[src/rtl/mips_pipe_hazard_ctrl_if.sv]
// Hazard controller port bundle. The core's ID/branch side is the master and the
// controller is the slave.
interface mips_pipe_hazard_ctrl_if #(
    parameter int unsigned NUM_FWD_STAGES = 2,
    parameter int unsigned CNT_W          = 32
);
    localparam int unsigned FW = $clog2(NUM_FWD_STAGES + 1);

    logic             id_valid_i;
    logic [4:0]       id_rs_i;
    logic [4:0]       id_rt_i;
    logic             id_uses_rs_i;
    logic             id_uses_rt_i;
    logic             id_regwrite_i;
    logic             id_memread_i;
    logic [4:0]       id_dst_i;
    logic             br_redirect_i;
    logic             halt_i;
    logic             stall_o;
    logic             bubble_o;
    logic             flush_if_o;
    logic [FW-1:0]    fwd_a_o;
    logic [FW-1:0]    fwd_b_o;
    logic             retire_o;
    logic [CNT_W-1:0] cyc_cnt_o;
    logic [CNT_W-1:0] stall_cnt_o;
    logic [CNT_W-1:0] flush_cnt_o;
    logic [CNT_W-1:0] retire_cnt_o;

    modport master (
        output id_valid_i, id_rs_i, id_rt_i, id_uses_rs_i, id_uses_rt_i,
               id_regwrite_i, id_memread_i, id_dst_i, br_redirect_i, halt_i,
        input  stall_o, bubble_o, flush_if_o, fwd_a_o, fwd_b_o, retire_o,
               cyc_cnt_o, stall_cnt_o, flush_cnt_o, retire_cnt_o
    );

    modport slave (
        input  id_valid_i, id_rs_i, id_rt_i, id_uses_rs_i, id_uses_rt_i,
               id_regwrite_i, id_memread_i, id_dst_i, br_redirect_i, halt_i,
        output stall_o, bubble_o, flush_if_o, fwd_a_o, fwd_b_o, retire_o,
               cyc_cnt_o, stall_cnt_o, flush_cnt_o, retire_cnt_o
    );
endinterface

[src/rtl/mips_pipe_hazard_ctrl.sv]
// Pipeline hazard controller: shadows EX..EX+N, produces forward selects, load-use
// stalls, redirect flushes and performance counters.
module mips_pipe_hazard_ctrl #(
    parameter int unsigned NUM_FWD_STAGES = 2,
    parameter int unsigned LOAD_LAT       = 1,
    parameter bit          BR_RESOLVE_EX  = 1'b0,
    parameter int unsigned CNT_W          = 32
) (
    input logic                   clk,
    input logic                   rst_n,
    mips_pipe_hazard_ctrl_if.slave bus
);
    localparam int N     = int'(NUM_FWD_STAGES);
    localparam int LdLat = int'(LOAD_LAT);
    localparam int FW    = $clog2(N + 1);

    typedef struct packed {
        logic       valid;
        logic       regwrite;
        logic       memread;
        logic [4:0] dst;
        logic [4:0] rs;
        logic [4:0] rt;
    } entry_t;

    entry_t [N:0]     shadow_q, shadow_d;
    logic [CNT_W-1:0] cyc_cnt_q, cyc_cnt_d;
    logic [CNT_W-1:0] stall_cnt_q, stall_cnt_d;
    logic [CNT_W-1:0] flush_cnt_q, flush_cnt_d;
    logic [CNT_W-1:0] retire_cnt_q, retire_cnt_d;

    logic          load_use;
    logic          stall, bubble, flush, retire;
    logic [FW-1:0] fwd_a, fwd_b;

    // Walk from the oldest stage down so the youngest qualifying producer wins.
    function automatic logic [FW-1:0] fwd_sel(input logic [4:0] src, input entry_t [N:0] sh);
        logic [FW-1:0] sel;
        sel = '0;
        for (int k = N; k >= 1; k--) begin
            if (sh[k].valid && sh[k].regwrite && (sh[k].dst != 5'd0) && (sh[k].dst == src) &&
                (!sh[k].memread || (k >= LdLat + 1))) begin
                sel = FW'(k);
            end
        end
        return sel;
    endfunction

    always_comb begin
        load_use = 1'b0;
        for (int p = 0; p < LdLat; p++) begin
            if (shadow_q[p].valid && shadow_q[p].memread && (shadow_q[p].dst != 5'd0) &&
                ((bus.id_uses_rs_i && (bus.id_rs_i == shadow_q[p].dst)) ||
                 (bus.id_uses_rt_i && (bus.id_rt_i == shadow_q[p].dst)))) begin
                load_use = 1'b1;
            end
        end
        load_use = load_use & bus.id_valid_i;

        fwd_a = fwd_sel(shadow_q[0].rs, shadow_q);
        fwd_b = fwd_sel(shadow_q[0].rt, shadow_q);

        stall  = 1'b0;
        bubble = 1'b0;
        flush  = 1'b0;
        retire = 1'b0;
        if (!rst_n) begin
            // Outputs stay quiet while reset is held, so discarded work never retires.
        end else if (bus.halt_i) begin
            stall = 1'b1;
        end else begin
            stall  = load_use & ~bus.br_redirect_i;
            bubble = bus.br_redirect_i ? BR_RESOLVE_EX : load_use;
            flush  = bus.br_redirect_i;
            retire = shadow_q[N].valid;
        end
    end

    always_comb begin
        shadow_d     = shadow_q;
        cyc_cnt_d    = cyc_cnt_q;
        stall_cnt_d  = stall_cnt_q;
        flush_cnt_d  = flush_cnt_q;
        retire_cnt_d = retire_cnt_q;
        if (!bus.halt_i) begin
            for (int k = N; k >= 1; k--) begin
                shadow_d[k] = shadow_q[k-1];
            end
            shadow_d[0] = '{valid:    bus.id_valid_i & ~bubble,
                            regwrite: bus.id_regwrite_i,
                            memread:  bus.id_memread_i,
                            dst:      bus.id_dst_i,
                            rs:       bus.id_rs_i,
                            rt:       bus.id_rt_i};
            cyc_cnt_d = cyc_cnt_q + CNT_W'(1);
            if (stall)  stall_cnt_d  = stall_cnt_q + CNT_W'(1);
            if (flush)  flush_cnt_d  = flush_cnt_q + CNT_W'(1);
            if (retire) retire_cnt_d = retire_cnt_q + CNT_W'(1);
        end
    end

    always_ff @(posedge clk) begin
        if (!rst_n) begin
            shadow_q     <= '0;
            cyc_cnt_q    <= '0;
            stall_cnt_q  <= '0;
            flush_cnt_q  <= '0;
            retire_cnt_q <= '0;
        end else begin
            shadow_q     <= shadow_d;
            cyc_cnt_q    <= cyc_cnt_d;
            stall_cnt_q  <= stall_cnt_d;
            flush_cnt_q  <= flush_cnt_d;
            retire_cnt_q <= retire_cnt_d;
        end
    end

    assign bus.stall_o      = stall;
    assign bus.bubble_o     = bubble;
    assign bus.flush_if_o   = flush;
    assign bus.retire_o     = retire;
    assign bus.fwd_a_o      = fwd_a;
    assign bus.fwd_b_o      = fwd_b;
    assign bus.cyc_cnt_o    = cyc_cnt_q;
    assign bus.stall_cnt_o  = stall_cnt_q;
    assign bus.flush_cnt_o  = flush_cnt_q;
    assign bus.retire_cnt_o = retire_cnt_q;
endmodule
[src/flat_wrapper.sv]
// flat-port wrapper written by rule: the top's interface ports become plain ports
module mips_pipe_hazard_ctrl_flat 
#(
    parameter int unsigned NUM_FWD_STAGES = 2,
    parameter int unsigned LOAD_LAT       = 1,
    parameter bit          BR_RESOLVE_EX  = 1'b0,
    parameter int unsigned CNT_W          = 32
)
  (clk, rst_n, bus_id_valid_i, bus_id_rs_i, bus_id_rt_i, bus_id_uses_rs_i, bus_id_uses_rt_i, bus_id_regwrite_i, bus_id_memread_i, bus_id_dst_i, bus_br_redirect_i, bus_halt_i, bus_stall_o, bus_bubble_o, bus_flush_if_o, bus_fwd_a_o, bus_fwd_b_o, bus_retire_o, bus_cyc_cnt_o, bus_stall_cnt_o, bus_flush_cnt_o, bus_retire_cnt_o);
  mips_pipe_hazard_ctrl_if #(.NUM_FWD_STAGES(NUM_FWD_STAGES), .CNT_W(CNT_W)) bus_i ();
  input logic clk;
  input logic rst_n;
  input wire logic [$bits(bus_i.id_valid_i)-1:0] bus_id_valid_i;
  input wire logic [$bits(bus_i.id_rs_i)-1:0] bus_id_rs_i;
  input wire logic [$bits(bus_i.id_rt_i)-1:0] bus_id_rt_i;
  input wire logic [$bits(bus_i.id_uses_rs_i)-1:0] bus_id_uses_rs_i;
  input wire logic [$bits(bus_i.id_uses_rt_i)-1:0] bus_id_uses_rt_i;
  input wire logic [$bits(bus_i.id_regwrite_i)-1:0] bus_id_regwrite_i;
  input wire logic [$bits(bus_i.id_memread_i)-1:0] bus_id_memread_i;
  input wire logic [$bits(bus_i.id_dst_i)-1:0] bus_id_dst_i;
  input wire logic [$bits(bus_i.br_redirect_i)-1:0] bus_br_redirect_i;
  input wire logic [$bits(bus_i.halt_i)-1:0] bus_halt_i;
  output wire logic [$bits(bus_i.stall_o)-1:0] bus_stall_o;
  output wire logic [$bits(bus_i.bubble_o)-1:0] bus_bubble_o;
  output wire logic [$bits(bus_i.flush_if_o)-1:0] bus_flush_if_o;
  output wire logic [$bits(bus_i.fwd_a_o)-1:0] bus_fwd_a_o;
  output wire logic [$bits(bus_i.fwd_b_o)-1:0] bus_fwd_b_o;
  output wire logic [$bits(bus_i.retire_o)-1:0] bus_retire_o;
  output wire logic [$bits(bus_i.cyc_cnt_o)-1:0] bus_cyc_cnt_o;
  output wire logic [$bits(bus_i.stall_cnt_o)-1:0] bus_stall_cnt_o;
  output wire logic [$bits(bus_i.flush_cnt_o)-1:0] bus_flush_cnt_o;
  output wire logic [$bits(bus_i.retire_cnt_o)-1:0] bus_retire_cnt_o;
  assign bus_i.id_valid_i = bus_id_valid_i;
  assign bus_i.id_rs_i = bus_id_rs_i;
  assign bus_i.id_rt_i = bus_id_rt_i;
  assign bus_i.id_uses_rs_i = bus_id_uses_rs_i;
  assign bus_i.id_uses_rt_i = bus_id_uses_rt_i;
  assign bus_i.id_regwrite_i = bus_id_regwrite_i;
  assign bus_i.id_memread_i = bus_id_memread_i;
  assign bus_i.id_dst_i = bus_id_dst_i;
  assign bus_i.br_redirect_i = bus_br_redirect_i;
  assign bus_i.halt_i = bus_halt_i;
  assign bus_stall_o = bus_i.stall_o;
  assign bus_bubble_o = bus_i.bubble_o;
  assign bus_flush_if_o = bus_i.flush_if_o;
  assign bus_fwd_a_o = bus_i.fwd_a_o;
  assign bus_fwd_b_o = bus_i.fwd_b_o;
  assign bus_retire_o = bus_i.retire_o;
  assign bus_cyc_cnt_o = bus_i.cyc_cnt_o;
  assign bus_stall_cnt_o = bus_i.stall_cnt_o;
  assign bus_flush_cnt_o = bus_i.flush_cnt_o;
  assign bus_retire_cnt_o = bus_i.retire_cnt_o;
  mips_pipe_hazard_ctrl #(.NUM_FWD_STAGES(NUM_FWD_STAGES), .LOAD_LAT(LOAD_LAT), .BR_RESOLVE_EX(BR_RESOLVE_EX), .CNT_W(CNT_W)) u_core (.clk(clk), .rst_n(rst_n), .bus(bus_i));
endmodule
[config.mk]
export PLATFORM = ihp-sg13g2
export DESIGN_NAME = mips_pipe_hazard_ctrl_flat
export DESIGN_NICKNAME = d
export VERILOG_FILES = /design/src/rtl/mips_pipe_hazard_ctrl_if.sv /design/src/rtl/mips_pipe_hazard_ctrl.sv /design/src/flat_wrapper.sv
export SDC_FILE = /design/constraint.sdc
export NUM_CORES = 1
export LEC_CHECK = 0
export BUFFER_PORTS_ARGS = -buffer_cell sg13g2_buf_2
export CAP_MARGIN = 20
export CORE_MARGIN = 24
export CORE_UTILIZATION = 40
export CTS_CLUSTER_SIZE = 6
export DETAILED_ROUTE_END_ITERATION = 6
export GPL_TIMING_DRIVEN = 0
export PLACE_DENSITY = 0.6
export SYNTH_ARGS = -nofsm -noshare
export SYNTH_HDL_FRONTEND = slang
export SYNTH_SLANG_ARGS = --single-unit
[constraint.sdc]
create_clock -name clk -period 1.75 [get_ports clk]
set_input_delay 0.175 -clock clk [delete_from_list [all_inputs] [get_ports clk]]
set_output_delay 0.175 -clock clk [all_outputs]
set_load 0.02 [all_outputs]
; ---- Yosys cells after proc, flatten, opt, wreduce, memory -nomap -nowiden
; Index checks and enable logic that the tools add are counted.
[op_classes]
n_reduce_logical = 23
n_eq_ne = 6
addsub = 4
n_mux = 14
bitwise = 6
[op_table]
columns = op, n
row1 = "32-bit by 1-bit adder with 32-bit output, second input constant", 4
row2 = 5-bit == test, 6
row3 = 1-bit logical AND, 15
row4 = 5-bit nonzero test, 3
row5 = 1-bit two-way mux, 10
row6 = 2-bit two-way mux, 4
row7 = 2-bit AND reduction, 3
row8 = 1-bit AND, 3
row9 = 1-bit NOT, 3
row10 = 1-bit zero test, 1
row11 = 1-bit logical OR, 1
[word_totals]
output_inout_bits = 136
wordCells = 70
regBits = 161

; ---- Logic depth before layout (Yosys ltp)
; Gate-level depths: netlist of run 1.
[depth]
word_depth = 11
ltp_mapped = 10
depth_no_buf = 5

; ---- Worst setup path after synthesis of run 1
; No wires, ideal clock.
[synth_path]
path_kind = register to register
from = reg u_core.stall_cnt_q[1] (netlist: u_core.bus.stall_cnt_o[1])
to = reg u_core.stall_cnt_q[17] (netlist: u_core.bus.stall_cnt_o[17])
t_required_ns = 1.628
path_slack_ns = 0.318
arrival_ns = 1.310
path_stages_with_launch = 9
n_path_buf = 3
cell_sequence = dfrbpq_1 -> and4_1 -> buf_2 -> and4_1 -> buf_2 -> nand4_1 -> buf_2 -> nor4_1 -> mux2_1
[synth_via]
elab_chain_cells = 1
[synth_rtl]
columns = item, line_no
row1 = start: declaration, mips_pipe_hazard_ctrl.sv:28  ; logic [CNT_W-1:0] stall_cnt_q, stall_cnt_d;
row2 = start signal: assignment, mips_pipe_hazard_ctrl.sv:112  ; stall_cnt_q <= stall_cnt_d;
row3 = 32-bit by 1-bit adder with 32-bit output, mips_pipe_hazard_ctrl.sv:96  ; if (stall) stall_cnt_d = stall_cnt_q + CNT_W'(1);
; No other way between the ends.
; A chain may end at the register's enable or synchronous reset.

; ---- Worst setup path in the final report of run 1
[layout_path]
from = in bus_id_rt_i[3]
to = out bus_bubble_o
[layout_via]
elab_chain_cells = 9
[layout_rtl]
columns = item, line_no
row1 = start: declaration, flat_wrapper.sv:15  ; input wire logic [$bits(bus_i.id_rt_i)-1:0] bus_id_rt_i;
row2 = 5-bit == test, mips_pipe_hazard_ctrl.sv:54  ; (bus.id_uses_rt_i && (bus.id_rt_i == shadow_q[p].dst)))) begin
row3 = 1-bit logical AND, mips_pipe_hazard_ctrl.sv:54
row4 = 1-bit logical OR, mips_pipe_hazard_ctrl.sv:53  ; ((bus.id_uses_rs_i && (bus.id_rs_i == shadow_q[p].dst)) ||
row5 = 1-bit logical AND, mips_pipe_hazard_ctrl.sv:52  ; if (shadow_q[p].valid && shadow_q[p].memread && (shadow_q[p].dst != 5'd0) &&
row6 = 1-bit two-way mux, mips_pipe_hazard_ctrl.sv:52
row7 = 1-bit AND, mips_pipe_hazard_ctrl.sv:58  ; load_use = load_use & bus.id_valid_i;
row8 = 1-bit two-way mux, mips_pipe_hazard_ctrl.sv:73  ; bubble = bus.br_redirect_i ? BR_RESOLVE_EX : load_use;
row9 = 1-bit two-way mux, mips_pipe_hazard_ctrl.sv:69  ; end else if (bus.halt_i) begin
row10 = 1-bit two-way mux, mips_pipe_hazard_ctrl.sv:67  ; if (!rst_n) begin
row11 = end: declaration, flat_wrapper.sv:24  ; output wire logic [$bits(bus_i.bubble_o)-1:0] bus_bubble_o;
; No other way between the ends.

==> results.sh, run 1 <==
export IMPL_status="finished, violations left"
export IMPL_violations="max-fanout violations"
export IMPL_p_clk_frac=0.423
export IMPL_synth_area_sq_um=16100
export IMPL_die_w_microns=249
export IMPL_timing_slew_headroom=0.876
export IMPL_switching_share=0.157
export IMPL_synth_avg_cell_area_sq_um=16.4
export IMPL_routed_via_density=5.40
export IMPL_syn_to_final_growth_pct=31.4
export IMPL_grt_pass1_vias=8182
export IMPL_switchingPower_mw=1.47
export IMPL_nWellTaps=0
export IMPL_core_area_sq_um=39300
export IMPL_n_fill_cell=2268
export IMPL_diodes=0
export IMPL_dp_worst_setup_slack_ns=-0.271
export IMPL_dieArea_sq_um=61800
export IMPL_leakage_nw=1240
export IMPL_rsz0062_at_grt="yes"
export IMPL_timing_rr_start="u_core.shadow_q[11]"
export IMPL_htree_num_levels=5
export IMPL_cts_buffers_inserted=49
export IMPL_critPathSlowestCell="dlygate4sd3_1"
export IMPL_start_kind="input pin"
export IMPL_fmax_mhz=575
export IMPL_grt_first_pass_wirelength_microns=56700
export IMPL_ir_drop_v=0.0109
export IMPL_port_buffers=157
export IMPL_drive_gt1_frac=0.183
export IMPL_io_pins=160
export IMPL_dr_pass1_iters=4
export IMPL_top_layer="Metal4"
export IMPL_grt_max_degree=17
export IMPL_initial_utilization=0.409
export IMPL_power_frac_comb=0.035
export IMPL_drc=0
export IMPL_power_density_nw_per_um2=442
export IMPL_wl_metal4_microns=462
export IMPL_dp_hpwl_microns=28800
export IMPL_r2r_cells=9
export IMPL_holdPathStages=4
export IMPL_cp_cell_sequence="dlygate4sd3_1 -> buf_2 -> xor2_1 -> nor4_2 -> a22oi_1 -> buf_4 -> buf_8 -> buf_16 -> nor3_2 -> and2_2 -> buf_8"
export IMPL_wl_metal2_microns=19700
export IMPL_routedWlPerCell_microns=25.8
export IMPL_cts_root_buf="buf_8"
export IMPL_grt_usage=0.0796
export IMPL_seq_area_frac_synth=0.490
export IMPL_ys_seq_elements=161
export IMPL_slowest_delay_ns=0.36
export IMPL_nets=1454
export IMPL_clk_path_buf_depth=3
export IMPL_gp_congestion=0.512
export IMPL_setup_viol_count_final=0
export IMPL_maxSlewViolCount=0
export IMPL_clk_latency_ns=0.37
export IMPL_cp_data_required_time_ns=1.57
export IMPL_syn_inst=981
export IMPL_drv_fanout=1
export IMPL_hold_slack_ns=0.0738
export IMPL_crit_path_end_kind="output pin"
export IMPL_grt_ovfl_total=0
export IMPL_final_core_util=0.537
export IMPL_rows=52
export IMPL_cts_sinks=161
export IMPL_p_int_mw=7.87
export IMPL_post_route_min_period_ns=1.74
export IMPL_crit_start="bus_id_rt_i[3]"
export IMPL_layout_setup_ws_ns=0.0114
export IMPL_drt_first_iter_violations=367
export IMPL_via_count=7712
export IMPL_post_route_period_util=0.994
export IMPL_path_class="input pin to output pin"
export IMPL_cts_tree="built"
export IMPL_metal3_length_microns=16700
export IMPL_hold_viol=0
export IMPL_antenna_found_initial=0
export IMPL_clock_skew_final_ns=0.00669
export IMPL_synthFlopType="dfrbpq_1"
export IMPL_hp_class="input pin to register"
export IMPL_ys_warn_count=1
export IMPL_worst_pin_slew_ns=0.310
export IMPL_seq_power_share=0.541
export IMPL_post_synth_num_cell_types=32
export IMPL_worstPathArrival_ns=1.56
export IMPL_cp_max_fo=3
export IMPL_cp_common_cell="buf_8"
export IMPL_antenna_left=0
export IMPL_path_clk_slew_ns=0.03
export IMPL_maxCapViolations=0
export IMPL_die_h_microns=249
export IMPL_wl_microns=36900
export IMPL_hp_start="bus_id_valid_i"
-- cell type report --
type                       count  area (sq um)  share of cell area
clock inverter                 1          5.44            0.000257
multi-input combinational    712          7440               0.352
inverter                      29           160             0.00755
buffer                        73           677              0.0320
timing repair buffer         243          2300               0.109
sequential                   161          7900               0.373
clock buffer                  49          1500              0.0711
tie                          161          1170              0.0553
-- metal layers --
metal   GRT usage  vias to the layer above
Metal5          0                        -
Metal4          0                        0
Metal3      0.130                       84
Metal2      0.195                     3421
Metal1          -                     4207
-- sequential cells by signal (all words and copies together), names as in the netlist --
name / count
u_core.bus.stall_cnt_o: 32
u_core.bus.cyc_cnt_o: 32
u_core.bus.flush_cnt_o: 32
u_core.shadow_q: 33
u_core.bus.retire_cnt_o: 32
-- through the flow --
| stage | instance area [sq um] | TNS (ns) | power, mW | cells |
|---|---|---|---|---|
| 2_1_floorplan | 17300 | 0 | 5.27 | 1141 |
| 3_3_place_gp | 18700 | 0 | 5.36 | 1298 |
| 3_5_place_dp | 19000 | -4.45 | 5.38 | 1345 |
| 4_1_cts | 21000 | -0.0279 | 9.40 | 1415 |
| 5_1_grt | 21100 | -0.190 | 9.61 | 1429 |
| 6_report | 21100 | 0 | 9.34 | 1429 |
-- synth_stat cells, drive strengths merged, types with 12 or more instances --
library cell  number  area (sq um)
dfrbpq           161          7890
nor2             117           849
nand2            109           791
buf               78           682
a21oi             60           544
and2              51           463
xnor2             49           711
nor4              47           566
nand4             43           468
xor2              41           595
mux2              40           726
nand3             39           354
inv               29           158
o21ai             26           236
or3               25           318
nor3              24           240
and4              12           174
-- cell usage in the layout (no fill, tap or decap), types with 3 or more instances in the layout --
master / n
buf_2: 171
tiehi: 161
dfrbpq_1: 156
nor2_1: 116
buf_1: 111
nand2_1: 108
a21oi_1: 60
and2_1: 50
xnor2_1: 49
nand4_1: 43
xor2_1: 41
buf_8: 40
mux2_1: 40
nand3_1: 39
nor4_1: 36
inv_1: 29
o21ai_1: 26
or3_1: 25
nor3_1: 20
buf_16: 17
dlygate4sd3_1: 17
and4_1: 12
nor4_2: 11
buf_4: 9
and3_1: 6
nand2b_1: 5
or2_1: 5
dfrbpq_2: 5
nor3_2: 4
nand3b_1: 4
nor2b_1: 3
a21o_1: 3
-- cells by family after synthesis --
kind of cell,after synthesis,synth area share
buffers and inverters,107,0.0522
and+or+nand+nor,492,0.279
DFF,161,0.490
xor gates and xnor gates,90,0.0812
muxes,40,0.0451
AOI/OAI and AO/OA,90,0.0515
other,1,0.000451
-- worst paths after layout --
path | slack (ns) | end
min | 0.07 | u_core.shadow_q[17]
max | 0.01 | bus_bubble_o
max reg2reg | 0.08 | u_core.bus.stall_cnt_o[5]
min reg2reg | 0.31 | u_core.shadow_q[52]
-- repair_timing --
| item | in CTS | in global routing |
|---|---|---|
| gates resized for setup | 29 | 15 |
| endpoints found under the hold margin | 17 | 0 |
| pin swaps | 6 | 6 |
| hold buffers | 17 | 0 |
| setup buffers | 8 | 15 |
| endpoints found under the setup margin | 5 | 23 |
-- power groups by stage --
stage	Combinational [mW]	Sequential (mW)	Clock (mW)
after floorplan	0.178	5.09	0
after global placement	0.271	5.09	0
after detailed placement	0.293	5.09	0
after CTS	0.327	5.05	4.02
after global routing	0.375	5.06	4.18
final	0.331	5.06	3.95
-- critical path, delay by kind of cell --
kind                   cells  cell delay (ns)
buffers and inverters      6             0.79
XOR/XNOR                   1             0.10
AND/OR/NAND/NOR            3             0.38
AO/OA/AOI/OAI              1             0.11
Power figures use the tool's default switching activity.
==> run 2: changes to the inputs <==
Settings changed: ABC_AREA set to 1, PLACE_DENSITY 0.6 to 0.61.
==> run 2 against run 1 <==
Net effect:
- the flow finishes with violations (max-fanout violations, negative setup slack)
- synthesized cell count is 5.9% lower
- fmax is 0.99% lower
- first-iteration DRC count is 16% lower
- worst setup slack worse by 0.017 ns
- register-to-register slack worse by 0.09 ns
- via count is 4.4% lower
- clock skew is 0.0012 ns lower
- critical endpoint is now u_core.bus.cyc_cnt_o[17]
==> results.sh, run 2 <==
export IMPL_seq_area_frac_synth=0.549
export IMPL_antenna_left=0
export IMPL_start_kind="register"
export IMPL_io_pins=160
export IMPL_grt_ovfl_total=0
export IMPL_fmax_mhz=569
export IMPL_path_clk_slew_ns=0.03
export IMPL_grt_first_pass_wirelength_microns=49400
export IMPL_maxCapViolations=0
export IMPL_layout_common_cells="buf_2, tiehi, dfrbpq_1"
export IMPL_synth_top_cell_by_area="dfrbpq_1"
export IMPL_port_buffers=159
export IMPL_grt_pass1_vias=7178
export IMPL_r2r_slack_ns=-0.006
export IMPL_cts_root_buf="buf_8"
export IMPL_nets=1442
export IMPL_leakage_nw=1050
export IMPL_tns_ns=-0.00596
export IMPL_slowest_delay_ns=0.19
export IMPL_cp_cell_sequence="nand2_2 -> inv_2 -> nand2_2 -> nor2_2 -> nand2_2 -> nor2b_2 -> nand2_2 -> nor2b_2 -> nand2_2 -> nor2_2 -> nand2_2 -> nor2b_2 -> nand2_2 -> nor2b_2 -> nand2_2 -> nor2_2 -> nand2_2 -> nor3_2 -> buf_1 -> nor3_1"
export IMPL_p_int_mw=7.87
export IMPL_dieArea_sq_um=56400
export IMPL_cp_max_fo=4
export IMPL_switchingPower_mw=1.47
export IMPL_ys_top_cells_by_area="dfrbpq_1, nor3_1, nor2_1"
export IMPL_cts_sinks=161
export IMPL_grt_usage=0.0773
export IMPL_yosys_top_cells_count="dfrbpq_1, nor2_1, inv_1, nor3_1, nand2_1"
export IMPL_yosysMostFrequentCell="dfrbpq_1"
export IMPL_clk_latency_ns=0.37
export IMPL_htree_num_levels=5
export IMPL_top_register="u_core.shadow_q"
export IMPL_core_area_sq_um=35000
export IMPL_synthFlopType="dfrbpq_1"
export IMPL_seq_power_share=0.545
export IMPL_cts_buffers_inserted=49
export IMPL_crit_path_end_kind="register"
export IMPL_gp_congestion=0.507
export IMPL_violations="max-fanout violations, negative setup slack"
export IMPL_maxSlewViolCount=0
export IMPL_final_core_util=0.569
export IMPL_routed_via_density=5.20
export IMPL_nWellTaps=0
export IMPL_ys_seq_elements=161
export IMPL_post_synth_num_cell_types=28
export IMPL_cp_data_required_time_ns=2.00
export IMPL_rows=49
export IMPL_post_route_min_period_ns=1.76
export IMPL_n_fill_cell=1978
export IMPL_synth_top_cell_area_share=0.549
export IMPL_ir_drop_v=0.0105
export IMPL_seqCellArea_sq_um=7930
export IMPL_switching_share=0.157
export IMPL_timing_slew_headroom=0.850
export IMPL_final_cells=1417
export IMPL_layout_commonest_cell="buf_2"
export IMPL_setup_viol_count_final=1
export IMPL_antenna_found_initial=0
export IMPL_hold_viol=0
export IMPL_die_h_microns=237
export IMPL_power_frac_comb=0.033
export IMPL_drt_first_iter_violations=307
export IMPL_drc=0
export IMPL_status="finished, violations left"
export IMPL_worst_pin_slew_ns=0.375
export IMPL_syn_to_final_growth_pct=38.8
export IMPL_via_count=7374
export IMPL_p_clk_frac=0.422
export IMPL_syn_inst=923
export IMPL_initial_utilization=0.410
export IMPL_critPathSlowestCell="dfrbpq_2"
export IMPL_path_class="register to register"
export IMPL_cp_common_cell="nand2_2"
export IMPL_dr_pass1_iters=5
export IMPL_clock_skew_final_ns=0.00553
export IMPL_die_w_microns=237
export IMPL_multi_input_area_sq_um=5810
export IMPL_clk_path_buf_depth=3
export IMPL_layout_setup_ws_ns=-0.00596
export IMPL_wl_microns=33800
export IMPL_hp_class="input pin to register"
export IMPL_diodes=0
export IMPL_grt_max_degree=17
export IMPL_power_density_nw_per_um2=469
export IMPL_routedWlPerCell_microns=23.9
export IMPL_drive_gt1_frac=0.268
export IMPL_dp_cells=1270
export IMPL_rsz0062_at_grt="yes"
export IMPL_synth_avg_cell_area_sq_um=15.6
export IMPL_synth_area_sq_um=14400
export IMPL_dp_worst_setup_slack_ns=-0.409
export IMPL_cts_tree="built"
export IMPL_largest_reg_flops=33
export IMPL_post_route_period_util=1.00
export IMPL_ys_warn_count=1
export IMPL_dp_hpwl_microns=25700
export IMPL_worstPathArrival_ns=2.01
export IMPL_drv_fanout=1
-- run 2: logic make-up after synthesis --
logic type / count (synthesis) / share of synthesized area
and+or+nand+nor: 461 / 0.284
buffers and inverters: 164 / 0.0670
DFF: 161 / 0.549
AOI/OAI and AO/OA: 108 / 0.0709
xor gates and xnor gates: 28 / 0.0283
other: 1 / 0.000505
-- run 2: layout make-up --
| type | count | share of cell area |
|---|---|---|
| repair buffers | 284 | 0.125 |
| inverters | 136 | 0.0391 |
| flip-flops and latches | 161 | 0.398 |
| clock inverters | 1 | 0.000273 |
| clock buffers | 49 | 0.0755 |
| tie cells | 161 | 0.0587 |
| multi-input cells | 597 | 0.292 |
| plain buffers | 28 | 0.0115 |
-- run 2: path summary, 6_finish.rpt --
| check | startpoint | end | cells after the start |
|---|---|---|---|
| worst max register to register | u_core.bus.cyc_cnt_o[0] | u_core.bus.cyc_cnt_o[17] | 20 |
| worst max-delay path | u_core.bus.cyc_cnt_o[0] | u_core.bus.cyc_cnt_o[17] | 20 |
| worst min-delay path | bus_id_rs_i[1] | u_core.shadow_q[6] | 3 |
| worst min register to register | u_core.shadow_q[16] | u_core.shadow_q[16] | 2 |
-- run 2: repair_timing --
item	CTS	global route
hold buffers	8	0
gates resized for setup	38	81
endpoints found under the setup margin	42	44
endpoints found under the hold margin	8	0
setup buffers	27	62
pin swaps	17	49
-- run 2: layer usage --
metal   track usage  vias up  routed length [microns]
Metal4     0.000860        2                      718
Metal5            0        -                        7
Metal2        0.195     3247                    18800
Metal3        0.121      132                    14300
Metal1            -     3993                        -
-- run 2: metrics by stage --
stage	area, sq um	hold slack (ns)	total power, mW
6_report	19900	0.0305	9.34
5_1_grt	19900	0.00875	9.60
4_1_cts	19200	0.00106	9.38
3_5_place_dp	17200	0.287	5.41
3_3_place_gp	17000	0.284	5.38
2_1_floorplan	15500	0.272	5.29
-- run 2: critical path: cells and delay by family, from the launching register on --
family	cells	cell delay (ns)
buffers and inverters	2	0.13
AND/OR/NAND/NOR	18	1.30
flip-flops	1	0.19
-- run 2: power by group through the flow --
stage / Combinational, mW / Clock (mW) / Sequential [mW]
floorplan: 0.170 / 0 / 5.12
global placement: 0.255 / 0 / 5.13
detailed placement: 0.275 / 0 / 5.13
CTS: 0.293 / 4.00 / 5.09
global route: 0.343 / 4.17 / 5.09
finish: 0.304 / 3.94 / 5.09
==> run 3: changes to the inputs <==
Settings changed: ABC_CLOCK_PERIOD_IN_PS set to 1750, CORE_ASPECT_RATIO set to 1.25.
==> run 3 against run 2 <==
Net effect:
- non-clock buffer count grew 45
- the run still ends with max-fanout violations, negative setup slack unresolved
- highest routed layer is now Metal4
- clock skew rose by 0.010 ns
- cell count increased by 3.2%
- critical path depth decreased by 4
==> results.sh, run 3 (synthesis results as in run 2) <==
export IMPL_cts_sinks=161
export IMPL_grt_usage=0.0791
export IMPL_initial_utilization=0.408
export IMPL_htree_num_levels=5
export IMPL_switchingPower_mw=1.48
export IMPL_drv_fanout=1
export IMPL_antenna_found_initial=0
export IMPL_cp_cell_sequence="buf_8 -> a221oi_1 -> nand3_1 -> nand2_2 -> nand4_1 -> buf_2 -> buf_8 -> nor2_2 -> buf_2 -> nand2_2 -> inv_2 -> nand2_2 -> nor2b_2 -> and2_1 -> nor2_2 -> nor3_2"
export IMPL_nets=1487
export IMPL_switching_share=0.158
export IMPL_layout_setup_ws_ns=-0.0671
export IMPL_rows=55
export IMPL_p_total_mw=9.37
export IMPL_routedWlPerCell_microns=23.8
export IMPL_post_route_period_util=1.04
export IMPL_port_buffers=159
export IMPL_path_class="register to register"
export IMPL_tns_ns=-0.255
export IMPL_violations="max-fanout violations, negative setup slack"
export IMPL_maxCapViolations=0
export IMPL_dpl_cell_area_sq_um=17200
export IMPL_rsz0062_at_grt="yes"
export IMPL_clk_latency_ns=0.38
export IMPL_cp_max_fo=4
export IMPL_cp_data_required_time_ns=2.00
export IMPL_crit_path_end_kind="register"
export IMPL_r2r_slack_ns=-0.07
export IMPL_hp_start="bus_id_rt_i[4]"
export IMPL_layout_common_cells="buf_2, tiehi, buf_1"
export IMPL_antenna_left=0
export IMPL_path_clk_slew_ns=0.03
export IMPL_grt_pass1_vias=7257
export IMPL_r2r_cells=16
export IMPL_diodes=0
export IMPL_io_pins=160
export IMPL_top_register="u_core.shadow_q"
export IMPL_drc=0
export IMPL_largest_reg_flops=33
export IMPL_final_area_sq_um=20600
export IMPL_timing_rr_end="u_core.bus.stall_cnt_o[11]"
export IMPL_worstPathArrival_ns=2.07
export IMPL_worst_pin_slew_ns=0.332
export IMPL_gp_congestion=0.538
export IMPL_timing_rr_start="u_core.shadow_q[14]"
export IMPL_holdPathStages=3
export IMPL_core_area_sq_um=35200
export IMPL_timing_slew_headroom=0.868
export IMPL_p_clk_frac=0.422
export IMPL_wl_microns=34800
export IMPL_maxSlewViolCount=0
export IMPL_leakage_nw=1030
export IMPL_hold_viol=0
export IMPL_dr_pass1_iters=4
export IMPL_dieArea_sq_um=56500
export IMPL_p_int_mw=7.88
export IMPL_worst_path_buf_inv=5
export IMPL_grt_first_pass_wirelength_microns=51300
export IMPL_die_w_microns=217
export IMPL_drt_first_iter_violations=384
export IMPL_post_route_min_period_ns=1.82
export IMPL_dp_hpwl_microns=26000
export IMPL_layout_commonest_cell="buf_2"
export IMPL_cts_buffers_inserted=49
export IMPL_seq_power_share=0.544
export IMPL_path_delay_family="simple AND/OR/NAND/NOR gates"
export IMPL_via_count=7487
export IMPL_clk_path_buf_depth=3
export IMPL_clock_skew_final_ns=0.0158
export IMPL_nWellTaps=0
export IMPL_grt_ovfl_total=0
export IMPL_syn_to_final_growth_pct=43.7
export IMPL_wl_metal4_microns=898
export IMPL_ir_drop_v=0.00567
export IMPL_drive_gt1_frac=0.293
export IMPL_cts_tree="built"
export IMPL_routed_via_density=5.12
export IMPL_min_to="u_core.shadow_q[4]"
export IMPL_metal3_length_microns=14200
export IMPL_grt_max_degree=17
export IMPL_status="finished, violations left"
export IMPL_critPathSlowestCell="dfrbpq_2"
export IMPL_power_density_nw_per_um2=454
export IMPL_die_h_microns=260
export IMPL_power_frac_comb=0.034
export IMPL_hp_class="input pin to register"
export IMPL_cp_common_cell="nand2_2"
export IMPL_final_core_util=0.586
export IMPL_setup_viol_count_final=8
export IMPL_slowest_delay_ns=0.21
export IMPL_start_kind="register"
export IMPL_wl_metal2_microns=19800
export IMPL_fmax_mhz=550
export IMPL_cts_root_buf="buf_8"
[run 3: worst max-delay path by stage]
stage	startpoint	to	cells after the start
after global routing	u_core.shadow_q[14]	u_core.bus.stall_cnt_o[16]	14
final	u_core.shadow_q[14]	u_core.bus.stall_cnt_o[11]	16
after global placement	u_core.shadow_q[10]	u_core.bus.stall_cnt_o[16]	13
after CTS	u_core.shadow_q[14]	u_core.bus.stall_cnt_o[27]	14
after detailed placement	bus_id_rt_i[4]	u_core.bus.stall_cnt_o[16]	15
after floorplan	u_core.bus.cyc_cnt_o[0]	u_core.bus.cyc_cnt_o[18]	20
[run 3: final cells by class]
cell class | count | area (sq um)
fill | 1928 | 14600
sequential | 161 | 7950
multi-input combinational | 597 | 5960
timing repair buffer | 329 | 3030
clock buffer | 49 | 1500
tie | 161 | 1170
inverter | 136 | 791
buffer | 28 | 229
clock inverter | 1 | 5.44
[run 3: worst register-to-register path, stage delays in order (launching register included)]
cell and delay [ns]:
dfrbpq_2 0.21, buf_8 0.09, a221oi_1 0.17, nand3_1 0.12, nand2_2 0.06, nand4_1 0.18, buf_2 0.15, buf_8 0.09
nor2_2 0.07, buf_2 0.11, nand2_2 0.05, inv_2 0.04, nand2_2 0.05, nor2b_2 0.07, and2_1 0.12, nor2_2 0.04
nor3_2 0.08
[run 3: through the flow]
stage          setup slack [ns]  instances  hold WS [ns]
3_3_place_gp             -0.284       1242         0.284
5_1_grt                  -0.219       1462      0.000290
2_1_floorplan            0.0598       1083         0.272
6_report                -0.0671       1462        0.0282
4_1_cts                 -0.0960       1397       0.00834
3_5_place_dp             -0.436       1270         0.292
[run 3: layer usage]
metal | part of all wire | vias to the layer above | track usage
Metal2 | 0.57 | 3294 | 0.208
Metal4 | 0.026 | 0 | 0.000384
Metal5 | 0 | - | 0
Metal1 | - | 4067 | -
Metal3 | 0.41 | 126 | 0.118
[run 3: what timing repair did]
item                                    in CTS  in global routing
gates cloned                                 0                  0
endpoints found under the setup margin      44                 66
pin swaps                                   26                 63
resized for setup                           45                133
hold buffers                                11                  4
hold endpoints to repair                    11                  4
setup buffers                               67                 72
[run 3: power by group through the flow]
stage / Clock, mW / Sequential [mW] / Combinational [mW]
floorplan: 0 / 5.12 / 0.170
global route: 4.20 / 5.10 / 0.362
detailed placement: 0 / 5.13 / 0.273
global placement: 0 / 5.13 / 0.253
CTS: 4.00 / 5.09 / 0.296
finish: 3.95 / 5.09 / 0.320
